**src/rtl/seg7_pkg.sv**
```systemverilog
// Shared seven-segment definitions: active-low digit codes (bit0=a .. bit6=g),
// the blank pattern and the reader tracking-state type.
package seg7_pkg;

   localparam logic [6:0] SEG_CODE_0 = 7'b1000000;
   localparam logic [6:0] SEG_CODE_1 = 7'b1111001;
   localparam logic [6:0] SEG_CODE_2 = 7'b0100100;
   localparam logic [6:0] SEG_CODE_3 = 7'b0110000;
   localparam logic [6:0] SEG_CODE_4 = 7'b0011001;
   localparam logic [6:0] SEG_CODE_5 = 7'b0010010;
   localparam logic [6:0] SEG_CODE_6 = 7'b0000010;
   localparam logic [6:0] SEG_CODE_7 = 7'b1111000;
   localparam logic [6:0] SEG_BLANK  = 7'h7F;

   typedef enum logic {
      TRACK  = 1'b0,
      LOCKED = 1'b1
   } seg7_state_e;

endpackage

```
**src/rtl/seg7_pattern_decode.sv**
```systemverilog
// Combinational lookup: active-low segment pattern -> digit value and legality.
// Illegal patterns report value 0.
module seg7_pattern_decode
   import seg7_pkg::*;
(
   input  logic [6:0] pattern_i,
   output logic [2:0] value_o,
   output logic       legal_o
);

   always_comb begin
      value_o = '0;
      legal_o = 1'b1;
      case (pattern_i)
         SEG_CODE_0: value_o = 3'd0;
         SEG_CODE_1: value_o = 3'd1;
         SEG_CODE_2: value_o = 3'd2;
         SEG_CODE_3: value_o = 3'd3;
         SEG_CODE_4: value_o = 3'd4;
         SEG_CODE_5: value_o = 3'd5;
         SEG_CODE_6: value_o = 3'd6;
         SEG_CODE_7: value_o = 3'd7;
         default:    legal_o = 1'b0;
      endcase
   end

endmodule

```
**src/rtl/seg7_reader.sv**
```systemverilog
// Debounced seven-segment reader: accepts a pattern after STABLE_CYCLES equal
// enabled samples and presents the decoded digit on a valid/ready output.
// Optional feature macro: SEG7_READER_ERRCNT_EN adds the err_count output.
module seg7_reader
   import seg7_pkg::*;
#(
   parameter int unsigned STABLE_CYCLES = 4
) (
   input  logic       clk,
   input  logic       rst,
   input  logic [6:0] seg_in,
   input  logic       sample_en,
   output logic       out_valid,
   input  logic       out_ready,
   output logic [2:0] out_value,
   output logic       out_err,
   output logic       overrun
`ifdef SEG7_READER_ERRCNT_EN
   ,output logic [7:0] err_count
`endif
);

   localparam logic [3:0] STABLE = 4'(STABLE_CYCLES);

   seg7_state_e state_q, state_d;
   logic [6:0]  sample_q, sample_d;
   logic [3:0]  cnt_q, cnt_d;
   logic        valid_q, valid_d;
   logic [2:0]  value_q, value_d;
   logic        err_q, err_d;
   logic        over_q, over_d;
   logic        differs, accept, emit, busy;
   logic [2:0]  dec_value;
   logic        dec_legal;

   seg7_pattern_decode u_decode (
      .pattern_i (sample_q),
      .value_o   (dec_value),
      .legal_o   (dec_legal)
   );

   always_comb begin
      differs  = (seg_in != sample_q);
      accept   = (state_q == TRACK) && (cnt_q == STABLE);
      emit     = accept && (sample_q != SEG_BLANK);
      busy     = valid_q && !out_ready;

      sample_d = sample_q;
      cnt_d    = cnt_q;
      if (sample_en) begin
         sample_d = seg_in;
         if (differs)
            cnt_d = 4'd1;
         else if (cnt_q != STABLE)
            cnt_d = cnt_q + 4'd1;
      end

      // A differing sample on the acceptance cycle itself restarts tracking at once.
      state_d = state_q;
      if (accept)
         state_d = (sample_en && differs) ? TRACK : LOCKED;
      else if ((state_q == LOCKED) && sample_en && differs)
         state_d = TRACK;

      valid_d = valid_q;
      value_d = value_q;
      err_d   = err_q;
      if (emit && !busy) begin
         valid_d = 1'b1;
         value_d = dec_legal ? dec_value : 3'd0;
         err_d   = !dec_legal;
      end else if (valid_q && out_ready) begin
         valid_d = 1'b0;
      end

      over_d = over_q | (emit && busy);
   end

   always_ff @(posedge clk or posedge rst) begin
      if (rst) begin
         state_q  <= TRACK;
         sample_q <= SEG_BLANK;
         cnt_q    <= '0;
         valid_q  <= 1'b0;
         value_q  <= '0;
         err_q    <= 1'b0;
         over_q   <= 1'b0;
      end else begin
         state_q  <= state_d;
         sample_q <= sample_d;
         cnt_q    <= cnt_d;
         valid_q  <= valid_d;
         value_q  <= value_d;
         err_q    <= err_d;
         over_q   <= over_d;
      end
   end

   assign out_valid = valid_q;
   assign out_value = value_q;
   assign out_err   = err_q;
   assign overrun   = over_q;

`ifdef SEG7_READER_ERRCNT_EN
   logic [7:0] errcnt_q, errcnt_d;

   always_comb begin
      errcnt_d = errcnt_q;
      if (emit && !dec_legal && (errcnt_q != 8'hFF))
         errcnt_d = errcnt_q + 8'd1;
   end

   always_ff @(posedge clk or posedge rst) begin
      if (rst)
         errcnt_q <= '0;
      else
         errcnt_q <= errcnt_d;
   end

   assign err_count = errcnt_q;
`endif

endmodule
```
**config.mk**
```make
export PLATFORM = ihp-sg13g2
export DESIGN_NAME = seg7_reader
export DESIGN_NICKNAME = d
export VERILOG_FILES = /design/src/rtl/seg7_pkg.sv /design/src/rtl/seg7_pattern_decode.sv /design/src/rtl/seg7_reader.sv
export SDC_FILE = /design/constraint.sdc
export NUM_CORES = 1
export LEC_CHECK = 0
export BUFFER_PORTS_ARGS = -buffer_cell sg13g2_buf_2
export CAP_MARGIN = 10
export CORE_AREA = 24 24 87 90
export CTS_BUF_LIST = sg13g2_buf_8
export DETAILED_ROUTE_END_ITERATION = 7
export DIE_AREA = 0 0 111 114
export GPL_ROUTABILITY_DRIVEN = 1
export GPL_TIMING_DRIVEN = 0
export PLACE_DENSITY = 0.73
export SLEW_MARGIN = 10
export SYNTH_ARGS = -nofsm -noshare
export SYNTH_HDL_FRONTEND = slang
export SYNTH_HIERARCHICAL = 1
export SYNTH_SLANG_ARGS = --single-unit
```
**constraint.sdc**
```tcl
create_clock -name clk -period 1.1 [get_ports clk]
set_input_delay 0.055 -clock clk [delete_from_list [all_inputs] [get_ports clk]]
set_output_delay 0.055 -clock clk [all_outputs]
set_load 0.01 [all_outputs]
```
==> results of run 1 <==
[power by group]
part | internal, W | total [W] | switching, W
Sequential | 0.000898 | 0.000917 | 0.0000188
Combinational | 0.0000835 | 0.000182 | 0.0000982
Clock | 0.000340 | 0.000514 | 0.000174
[cell families after synthesis]
| logic type | count (synthesis) |
|---|---|
| AND/OR/NAND/NOR | 57 |
| AO/OA/AOI/OAI | 24 |
| flip-flops | 18 |
| buffers and inverters | 18 |
| XOR/XNOR | 8 |
| multiplexers | 5 |
[flip-flops by register name, indices dropped and copies added (netlist names)]
signal	count
overrun	1
sample_q	7
out_value	3
out_valid	1
state_q	1
out_err	1
cnt_q	4
[worst paths after layout]
kind,end,slack [ps],cells after the start
max in group asynchronous,out_value[0],640,3
min,sample_q[2],60,2
min reg2reg,overrun,280,2
max,out_value[1],50,6
max reg2reg,out_value[1],50,6
min in group asynchronous,out_valid,170,2
[worst register-to-register path, delay by kind of cell, from the launching register on]
kind	cells	stage delay, ps
muxes	1	130
and+or+nand+nor	2	320
buffers and inverters	3	330
DFF	1	160
[placed cells by master (no fill, tap or decap), types with 7 or more instances in the layout]
cell type	count
a21oi_1	11
buf_1	11
buf_2	17
dfrbpq_1	13
inv_1	9
nand2b_1	7
nand3_1	8
nor2_1	11
o21ai_1	9
xnor2_1	7
[repair_timing]
| item | 4_1_cts | 5_1_grt |
|---|---|---|
| setup endpoints to repair | 4 | 8 |
| hold buffers | 0 | 0 |
| setup buffers | 1 | 5 |
| cloned | 0 | 0 |
| pin swaps | 2 | 10 |
| resized for setup | 7 | 16 |
| hold endpoints to repair | 0 | 0 |
[per-stage QoR]
stage	hold WS, ps	power (W)	setup TNS (ps)
2_1_floorplan	127.2	0.001025	0
3_3_place_gp	204.1	0.001060	0
3_5_place_dp	207.9	0.001072	-629.0
4_1_cts	58.77	0.001603	0
5_1_grt	66.77	0.001671	-66.38
6_report	63.70	0.001613	0
[cell type report]
class / count / area [µm²]
Timing Repair Buffer: 28 / 279.4
Fill cell: 203 / 1366
Sequential cell: 18 / 890.9
Multi-Input combinational cell: 94 / 1009
Inverter: 14 / 99.79
Clock inverter: 2 / 10.89
Clock buffer: 5 / 117.9
Buffer: 3 / 29.03
[per-layer routing]
| metal | vias up | share of wire (%) | track usage (%) |
|---|---|---|---|
| Metal5 | - | 0 | 0 |
| Metal4 | 0 | 1.7 | 0 |
| Metal3 | 14 | 43 | 6.593 |
| Metal2 | 439 | 55 | 10.37 |
| Metal1 | 524 | - | - |
==> metrics.txt, run 1 <==
Reg clk slew, reported paths=30 ps; synth cell count leaders=18 x dfrbpq_1, 14 x inv_1, 11 x a21oi_1, 11 x nor2_1, 9 x o21ai_1; final setup violation count=0; Seq/Total Area, Yosys=44.31%; root buffer cell=buf_8; Tapcell Cnt=0; core area=3803 µm²; XOR/XNOR Fraction of Synth Area=5.835%; drt first pass iters=4; Critical Path Start=cnt_q[1]; top cell type's share of synthesized area=44.31%; CP Capture Type=flop; placed cells=152; Hold Fails Final Rpt=0; half-perimeter wire length after placement=2852 µm; FMAX=0.9523 GHz; wl on Metal2=1988 µm; Worst Hold Class=primary input to flop; Critical Path Most Common Cell=buf_4; Setup WS pre-CTS=-164.9 ps; worst setup path category=flop to flop; Final Cycle Share=95.46%; post-synth top area cell=dfrbpq_1; Fin Clk Skew=2.157 ps; area grow syn2layout=22.42%; initial antenna violation count=0; top-level I/O count=17; clock latency on the worst-skew pair=140 ps; status=finished, final reports clean; first-pass GRT wire length=5738 µm; DR vias/cell=5.957; Initial Utilization=52.34%; ANT nets after route=0; Setup WS post-layout=49.92 ps; Critical Path Fanout Max=8; main combinational cell family by area after synthesis=simple AND/OR/NAND/NOR gates; Syn. warnings=4; Rel. slew slack=89.46%; worst endpoint data arrival time=1070 ps; WL/cell=22.02 µm; Simple-Gate Fraction of Synth Area=27.53%; Final min period=1050 ps; power density over the cells=662.0 nW/µm²; top-count cell post-synth=dfrbpq_1; n_diodes=0; Worst setup SP type=flop; worst reg2reg path startpoint=cnt_q[1]; GPL Wtd Cong=0.4960; mux cell area share after synthesis=4.558%; TritonCTS Buffers=5; WL Metal3=1560 µm; CP bufs+invs=3; Core Util, Final=64.07%; CP cell instances=buf_4, buf_1, nor4_2, nand3_1, buf_4, mux2_1; Die W=111 µm; # DRC=0; final instance area=2437 µm²; peak supply drop=9.793 mV; Largest delay share family, worst path=buffers and inverters; slowest CP cell=nor4_2; GR Overflow Total=0; syn nets=141; RSZ-0062 raised after global routing=true; Worst Path Required=1120 ps; port bufs=16; Distinct cells, synth=26; die height=114 µm; total routed wirelength=3612 µm; Worst-Margin Slew=264.3 ps; hold wc startpoint=seg_in[2]; H-tree depth=2; pin count of the biggest net entering global routing=9; max cap viols=0; prevailing post-synth register cell=dfrbpq_1; Metal4 wire len=63 µm; Vias=977; die area=12650 µm²; drt initial violations=65; CTS tree=done; Clock Tree Buf Depth=2; Max stage delay on crit path=170 ps; CTS Sinks=18; Synth area leaders=dfrbpq_1 44%, xnor2_1 5.1%, a21oi_1 5.0%; compound-cell area share of the yosys netlist=11.30%; Area after DPL=2179 µm²; number of global-route vias before repair=969; max-fanout violation count=0; overall routing resource usage=4.117%; Non-Filler Instances=164; share of cells above drive strength 1=28.66%; max-slew violation count=0; synthesized area=1990 µm²; LEAKAGE=99.99 nW; Syn Inst Count=130; Avg Cell Area, Syn=15.31 µm²; Net count, final=175; Seq cells post-synth=18; row count=16
(Power assumes the default switching activity.)
==> inputs of run 2 (changes only) <==
--- a/config.mk
+++ b/config.mk
@@ -13,9 +13,8 @@
 export DIE_AREA = 0 0 111 114
 export GPL_ROUTABILITY_DRIVEN = 1
 export GPL_TIMING_DRIVEN = 0
-export PLACE_DENSITY = 0.73
+export PLACE_DENSITY = 0.69
 export SLEW_MARGIN = 10
 export SYNTH_ARGS = -nofsm -noshare
 export SYNTH_HDL_FRONTEND = slang
-export SYNTH_HIERARCHICAL = 1
 export SYNTH_SLANG_ARGS = --single-unit
==> run 2 against run 1 <==
Compared with the run above:
- combinational power decreased by 9%
- hold slack better by 1.7 ps
- utilization decreased by 5.6 points
- highest routed layer unchanged
- sequential power is 0.7% higher
- largest cell class is now sequential cells
- global-route usage down 0.25 points
- synthesized cell count is 17% lower
- non-clock buffer count is 1 higher
==> metrics.txt, run 2 <==
Reg clk slew, reported paths=30 ps (about the same); GPL Wtd Cong=0.5008 (+0.97%); Worst setup SP type=flop; FMAX=0.9744 GHz (+2.3%); pin count of the biggest net entering global routing=9 (unchanged); number of global-route vias before repair=850 (-12%); R2R Setup Slk=70 ps (+20 ps); Biggest register=sample_q; Worst Path Required=1120 ps (about the same); Seq cells post-synth=18 (unchanged); Distinct cells, synth=26 (unchanged); Initial Utilization=48.52% (-3.8 points); top cell type's share of synthesized area=47.79% (+3.5 points); H-tree depth=2 (unchanged); Worst Hold Class=primary input to flop; top-level I/O count=17 (unchanged); peak supply drop=8.766 mV (-10%); placed cells=129 (-15%); Metal2 GRT Util=9.950% (-0.42 points); share of cells above drive strength 1=23.94% (-4.7 points); Net count, final=153 (-13%); cells on worst reg2reg path=6 (unchanged); status=finished, final reports clean; R2R Path End=cnt_q[3]; top-count cell post-synth=dfrbpq_1; first-pass GRT wire length=5198 µm (-9.4%); slowest CP cell=dfrbpq_2; Hold Fails Final Rpt=0 (unchanged); GR Overflow Total=0 (unchanged); worst endpoint data arrival time=1050 ps (-20 ps); synth cell count leaders=18 x dfrbpq_1, 11 x o21ai_1, 10 x nor2_1; power density over the cells=721.9 nW/µm² (+9.1%); port bufs=15 (-1); initial antenna violation count=0 (unchanged); number of hold buffers added after CTS=0 (unchanged); Metal3 global-route usage=6.024% (-0.57 points); Setup WS pre-CTS=-58.05 ps (+106.8 ps); Clock Tree Buf Depth=2 (unchanged); Non-Filler Instances=142 (-13%); setup_tns=0 ps (unchanged); drt first pass iters=4 (unchanged); WL/cell=22.34 µm (+1.4%); most frequent cells in the layout=15 x buf_2, 14 x dfrbpq_1, 13 x buf_1, 11 x o21ai_1, 10 x nor2_1; Syn. warnings=1 (-3); LEAKAGE=110.6 nW (+11%); core area=3803 µm² (unchanged); Die W=111 µm (unchanged); die area=12650 µm² (unchanged); commonest non-fill, non-tap cell in the layout=buf_2; DR vias/cell=5.817 (-2.4%); area occupied by multi-input gates=852.8 µm² (-15%); Synth area leaders=dfrbpq_1 48%, mux2_1 5.9%, o21ai_1 5.4%; TritonCTS Buffers=5 (unchanged); worst setup path category=flop to flop; worst reg2reg path startpoint=sample_q[6]; post-synth top area cell=dfrbpq_1; Worst-Margin Slew=240.0 ps (-24.37 ps); Metal4 Usage GRT=0% (unchanged); root buffer cell=buf_8; CTS Sinks=18 (unchanged); drt initial violations=84 (+29%); Fin Clk Skew=2.924 ps (+0.7667 ps); clock latency on the worst-skew pair=140 ps (about the same); final setup violation count=0 (unchanged); area grow syn2layout=20.55%; synthesized area=1845 µm² (-7.3%); Sequential Area=889.1 µm² (-0.20%); Critical Path Fanout Max=7 (-1); Final min period=1026 ps (-23.85 ps); total routed wirelength=3172 µm (-12%); half-perimeter wire length after placement=2424 µm (-15%); hold wc startpoint=seg_in[1]; die height=114 µm (unchanged); Avg Cell Area, Syn=17.09 µm² (+12%); overall routing resource usage=3.862% (-0.25 points); Rel. slew slack=90.43% (+0.97 points); Max stage delay on crit path=200 ps (+30 ps); ANT nets after route=0 (unchanged); row count=16 (unchanged); Hold Path Depth=2 (unchanged); max cap viols=0 (unchanged); Seq/Total Area, Yosys=47.79% (+3.5 points); Syn Inst Count=108 (-17%); syn nets=119 (-16%); Most Used Layer, Global Route=Metal2; max reg flops=7 (unchanged); n_diodes=0 (unchanged); CP Capture Type=flop; Vias=826 (-15%); Setup WS post-layout=73.78 ps (+23.85 ps); Endpoint, Worst Hold=sample_q[1]; RSZ-0062 raised after global routing=false; CP cell instances=xnor2_1, nor4_2, nand4_1, buf_4, o21ai_1, a21o_1; # DRC=0 (unchanged); CTS tree=done; prevailing post-synth register cell=dfrbpq_1; Tapcell Cnt=0 (unchanged); max-slew violation count=0 (unchanged); Final Cycle Share=93.29% (-2.2 points); filler cell count=211 (+3.9%); max-fanout violation count=0 (unchanged)
-- run 2: changes by cell type after synthesis, moves of 2 or more --
| cell | before | now |
|---|---|---|
| inv_1 | 14 | 7 |
| nand2b_1 | 7 | 2 |
| a21oi_1 | 11 | 8 |
| a22oi_1 | 4 | 1 |
| nand3_1 | 8 | 5 |
| xor2_1 | 1 | 4 |
| a21o_1 | 0 | 2 |
| and2_1 | 5 | 3 |
| nand3b_1 | 0 | 2 |
| nor2b_1 | 5 | 3 |
| nor3_1 | 5 | 3 |
| o21ai_1 | 9 | 11 |
| xnor2_1 | 7 | 5 |
-- run 2: metrics by stage --
stage	instance area, µm²	utilization, %	total power (W)	hold slack [ps]
after global placement	1981	52.10	0.001061	204.5
final	2224	58.49	0.001606	65.41
after global routing	2224	58.49	0.001664	58.96
after detailed placement	2025	53.24	0.001074	205.4
after CTS	2161	56.82	0.001599	58.08
after floorplan	1845	-	0.001030	131.5
-- run 2: final cells by class --
cell class / instances / share of cell area, %
clock buffers: 5 / 5.302
clock inverters: 2 / 0.4894
flip-flops and latches: 18 / 39.97
repair buffers: 27 / 10.77
plain buffers: 5 / 3.426
inverters: 7 / 1.713
multi-input cells: 78 / 38.34
-- run 2: worst max-delay path by stage --
stage,startpoint,end,depth (start not counted),slack (ps)
floorplan,sample_q[2],cnt_q[3],6,100
detailed placement,sample_q[1],cnt_q[3],7,-60
finish,sample_q[6],cnt_q[3],6,70
global placement,sample_q[4],cnt_q[3],6,-20
CTS,sample_q[3],cnt_q[3],6,3
global route,sample_q[6],cnt_q[3],6,2
-- run 2: critical path: cells and delay by family, from the launching register on --
kind,cells,cell delay [ps]
AOI/OAI and AO/OA,2,200
buffers and inverters,1,130
xor gates and xnor gates,1,120
and+or+nand+nor,2,260
DFF,1,200
-- run 2: power by group --
part           switching, W  total (W)  internal (W)
Clock              0.000178   0.000518      0.000340
Combinational     0.0000808   0.000165     0.0000839
Sequential        0.0000186   0.000923      0.000905
Total              0.000278    0.00161       0.00133
-- run 2: what timing repair did --
action | CTS | global route
pin swaps | 1 | 7
gates resized for setup | 4 | 4
endpoints found under the setup margin | 7 | 7
setup buffers | 0 | 6
-- run 2: per-layer routing --
metal | vias up | share of wire, % | routed length (µm)
Metal4 | 0 | 0.98 | 31
Metal2 | 372 | 55 | 1732
Metal1 | 446 | - | -
Metal5 | - | 0 | 0
Metal3 | 8 | 44 | 1408
-- run 2: logic make-up after synthesis --
kind of cell / Yosys count / synth area share (%)
compound gates: 22 / 11.31
flops: 18 / 47.79
xor+xnor: 9 / 7.080
simple gates: 40 / 20.65
mux: 7 / 6.981
buf+inv: 12 / 6.195
==> inputs of run 3 (changes only) <==
--- a/config.mk
+++ b/config.mk
@@ -5,15 +5,14 @@
 export SDC_FILE = /design/constraint.sdc
 export NUM_CORES = 1
 export LEC_CHECK = 0
-export BUFFER_PORTS_ARGS = -buffer_cell sg13g2_buf_2
 export CAP_MARGIN = 10
 export CORE_AREA = 24 24 87 90
 export CTS_BUF_LIST = sg13g2_buf_8
 export DETAILED_ROUTE_END_ITERATION = 7
 export DIE_AREA = 0 0 111 114
+export DONT_BUFFER_PORTS = 1
 export GPL_ROUTABILITY_DRIVEN = 1
 export GPL_TIMING_DRIVEN = 0
-export PLACE_DENSITY = 0.69
 export SLEW_MARGIN = 10
 export SYNTH_ARGS = -nofsm -noshare
 export SYNTH_HDL_FRONTEND = slang
==> run 3 against run 2 <==
Compared with the run above:
- count of clock-buffer cells in the layout unchanged
- critical endpoint is now out_value[1]
- clock power barely moved
- clock skew barely moved
==> metrics.txt, run 3 (synthesized netlist as in run 2, its figures left out) <==
Worst-Margin Slew=239.6 ps (-0.3283 ps); Area after DPL=1889 µm² (-6.7%); area grow syn2layout=18.29%; TritonCTS Buffers=5 (unchanged); Metal4 wire len=68 µm (+120%); Worst setup SP type=flop; Vias=808 (-2.2%); total routed wirelength=3333 µm (+5.1%); Worst Path Required=1120 ps (about the same); drt first pass iters=4 (unchanged); H-tree depth=2 (unchanged); Fin Clk Skew=2.781 ps (-0.1428 ps); Most Used Layer, Global Route=Metal2; Critical Path Fanout Max=4 (-3); hold_ws=73.28 ps (+7.874 ps); R2R Setup Slk=60 ps (-20 ps); Net count, final=145 (-5.2%); top-level I/O count=17 (unchanged); final instance area=2183 µm² (-1.9%); WL/cell=24.87 µm (+11%); FMAX=0.9592 GHz (-1.6%); worst setup path category=flop to flop; max-slew violation count=0 (unchanged); pin count of the biggest net entering global routing=9 (unchanged); GR Overflow Total=0 (unchanged); die area=12650 µm² (unchanged); number of global-route vias before repair=830 (-2.4%); share of cells above drive strength 1=14.93% (-9.0 points); commonest non-fill, non-tap cell in the layout=buf_1; ANT nets after route=0 (unchanged); Seq pwr share=57.4% (about the same); Sequential Area=889.1 µm² (unchanged); root buffer cell=buf_8; drt initial violations=77 (-8.3%); peak supply drop=5.852 mV (-33%); Rel. slew slack=90.44% (about the same); most frequent cells in the layout=16 x buf_1, 14 x dfrbpq_1, 11 x o21ai_1, 10 x nor2_1, 9 x inv_1; Hold Fails Final Rpt=0 (unchanged); Worst Hold Class=primary input to flop; Clk pwr share=32.2% (about the same); row count=16 (unchanged); max reg flops=7 (unchanged); CTS tree=done; power density over the cells=737.2 nW/µm² (+2.1%); CP Capture Type=flop; max cap viols=0 (unchanged); port bufs=0 (-15); core area=3803 µm² (unchanged); filler cell count=230 (+9.0%); Metal3 global-route usage=6.081% (+0.057 points); final setup violation count=0 (unchanged); Metal2 GRT Util=10.26% (+0.31 points); Metal4 Usage GRT=0% (unchanged); LEAKAGE=110.6 nW (about the same); CTS Sinks=18 (unchanged); GPL Wtd Cong=0.5007 (about the same); WL Metal3=1493 µm (+6.0%); wl on Metal2=1770 µm (+2.2%); DR vias/cell=6.030 (+3.7%); area occupied by multi-input gates=860.0 µm² (+0.85%); first-pass GRT wire length=5392 µm (+3.7%); n_diodes=0 (unchanged); power share of the combinational group=10.4% (about the same); die height=114 µm (unchanged); clock latency on the worst-skew pair=140 ps (about the same); half-perimeter wire length after placement=2417 µm (-0.27%); Internal=0.001331 W (+0.23%); Sw Share=17.26% (-0.025 points); overall routing resource usage=3.944% (+0.082 points); Biggest register=sample_q; status=finished, final reports clean; Initial Utilization=48.52% (unchanged); max-fanout violation count=0 (unchanged); Reg clk slew, reported paths=20 ps (about the same); Final min period=1043 ps (+16.31 ps); Tapcell Cnt=0 (unchanged); # DRC=0 (unchanged); Psw=0.0002778 W (about the same); worst endpoint data arrival time=1060 ps (about the same); Clock Tree Buf Depth=2 (unchanged); Core Util, Final=57.39% (-1.1 points); initial antenna violation count=0 (unchanged); Die W=111 µm (unchanged); RSZ-0062 raised after global routing=true; Final Cycle Share=94.78% (+1.5 points)
## run 3: changes by cell type in the layout (fill, tap and decap cells not counted), sizes merged
cell	change
dlygate4sd3	+4
buf	-12
## run 3: final timing paths
| kind | from | to | depth (start not counted) |
|---|---|---|---|
| worst min register to register | state_q | state_q | 2 |
| worst max register to register | sample_q[3] | out_value[1] | 6 |
| max in group asynchronous | rst | out_value[0] | 3 |
| min in group asynchronous | rst | overrun | 2 |
| worst min-delay path | seg_in[3] | sample_q[3] | 2 |
| worst max-delay path | sample_q[3] | out_value[1] | 6 |
## run 3: metal layers
| layer | share of wire, % | up-vias |
|---|---|---|
| Metal1 | - | 433 |
| Metal2 | 53 | 361 |
| Metal3 | 45 | 14 |
| Metal4 | 2.0 | 0 |
| Metal5 | 0 | - |
## run 3: final cells by class
class,count,area share [%]
inverters,7,1.746
multi-input cells,78,39.40
repair buffers,19,8.728
clock inverters,2,0.4988
clock buffers,5,5.403
flip-flops and latches,18,40.73
plain buffers,5,3.491
## run 3: worst max-delay path: stages (launching register included)
cell and delay [ps]:
dfrbpq_2 200, buf_1 80, nor2_1 160, nand3_1 120
nand3b_1 70, nand2b_2 120, mux2_1 170
## run 3: timing repair
item | CTS | global route
hold endpoints to repair | 4 | 0
pin swaps | 1 | 9
hold buffers | 4 | 0
gates cloned | 0 | 0
resized for setup | 3 | 6
setup buffers | 1 | 8
setup endpoints to repair | 7 | 7
## run 3: power groups by stage
stage	logic, W	clock network (W)	registers (W)
floorplan	0.000106	0	0.000924
global placement	0.000119	0	0.000929
detailed placement	0.000130	0	0.000932
CTS	0.000140	0.000527	0.000928
global route	0.000185	0.000561	0.000926
finish	0.000167	0.000519	0.000923
## run 3: stage by stage
step / setup slack, ps / setup TNS, ps / total power [W] / cells
final: 57.47 / 0 / 0.001609 / 134
after CTS: 2.312 / 0 / 0.001595 / 126
after detailed placement: -53.25 / -295.4 / 0.001062 / 114
after floorplan: 99.52 / 0 / 0.001030 / 108
after global placement: -40.17 / -69.20 / 0.001049 / 108
after global routing: -8.440 / -15.24 / 0.001673 / 134
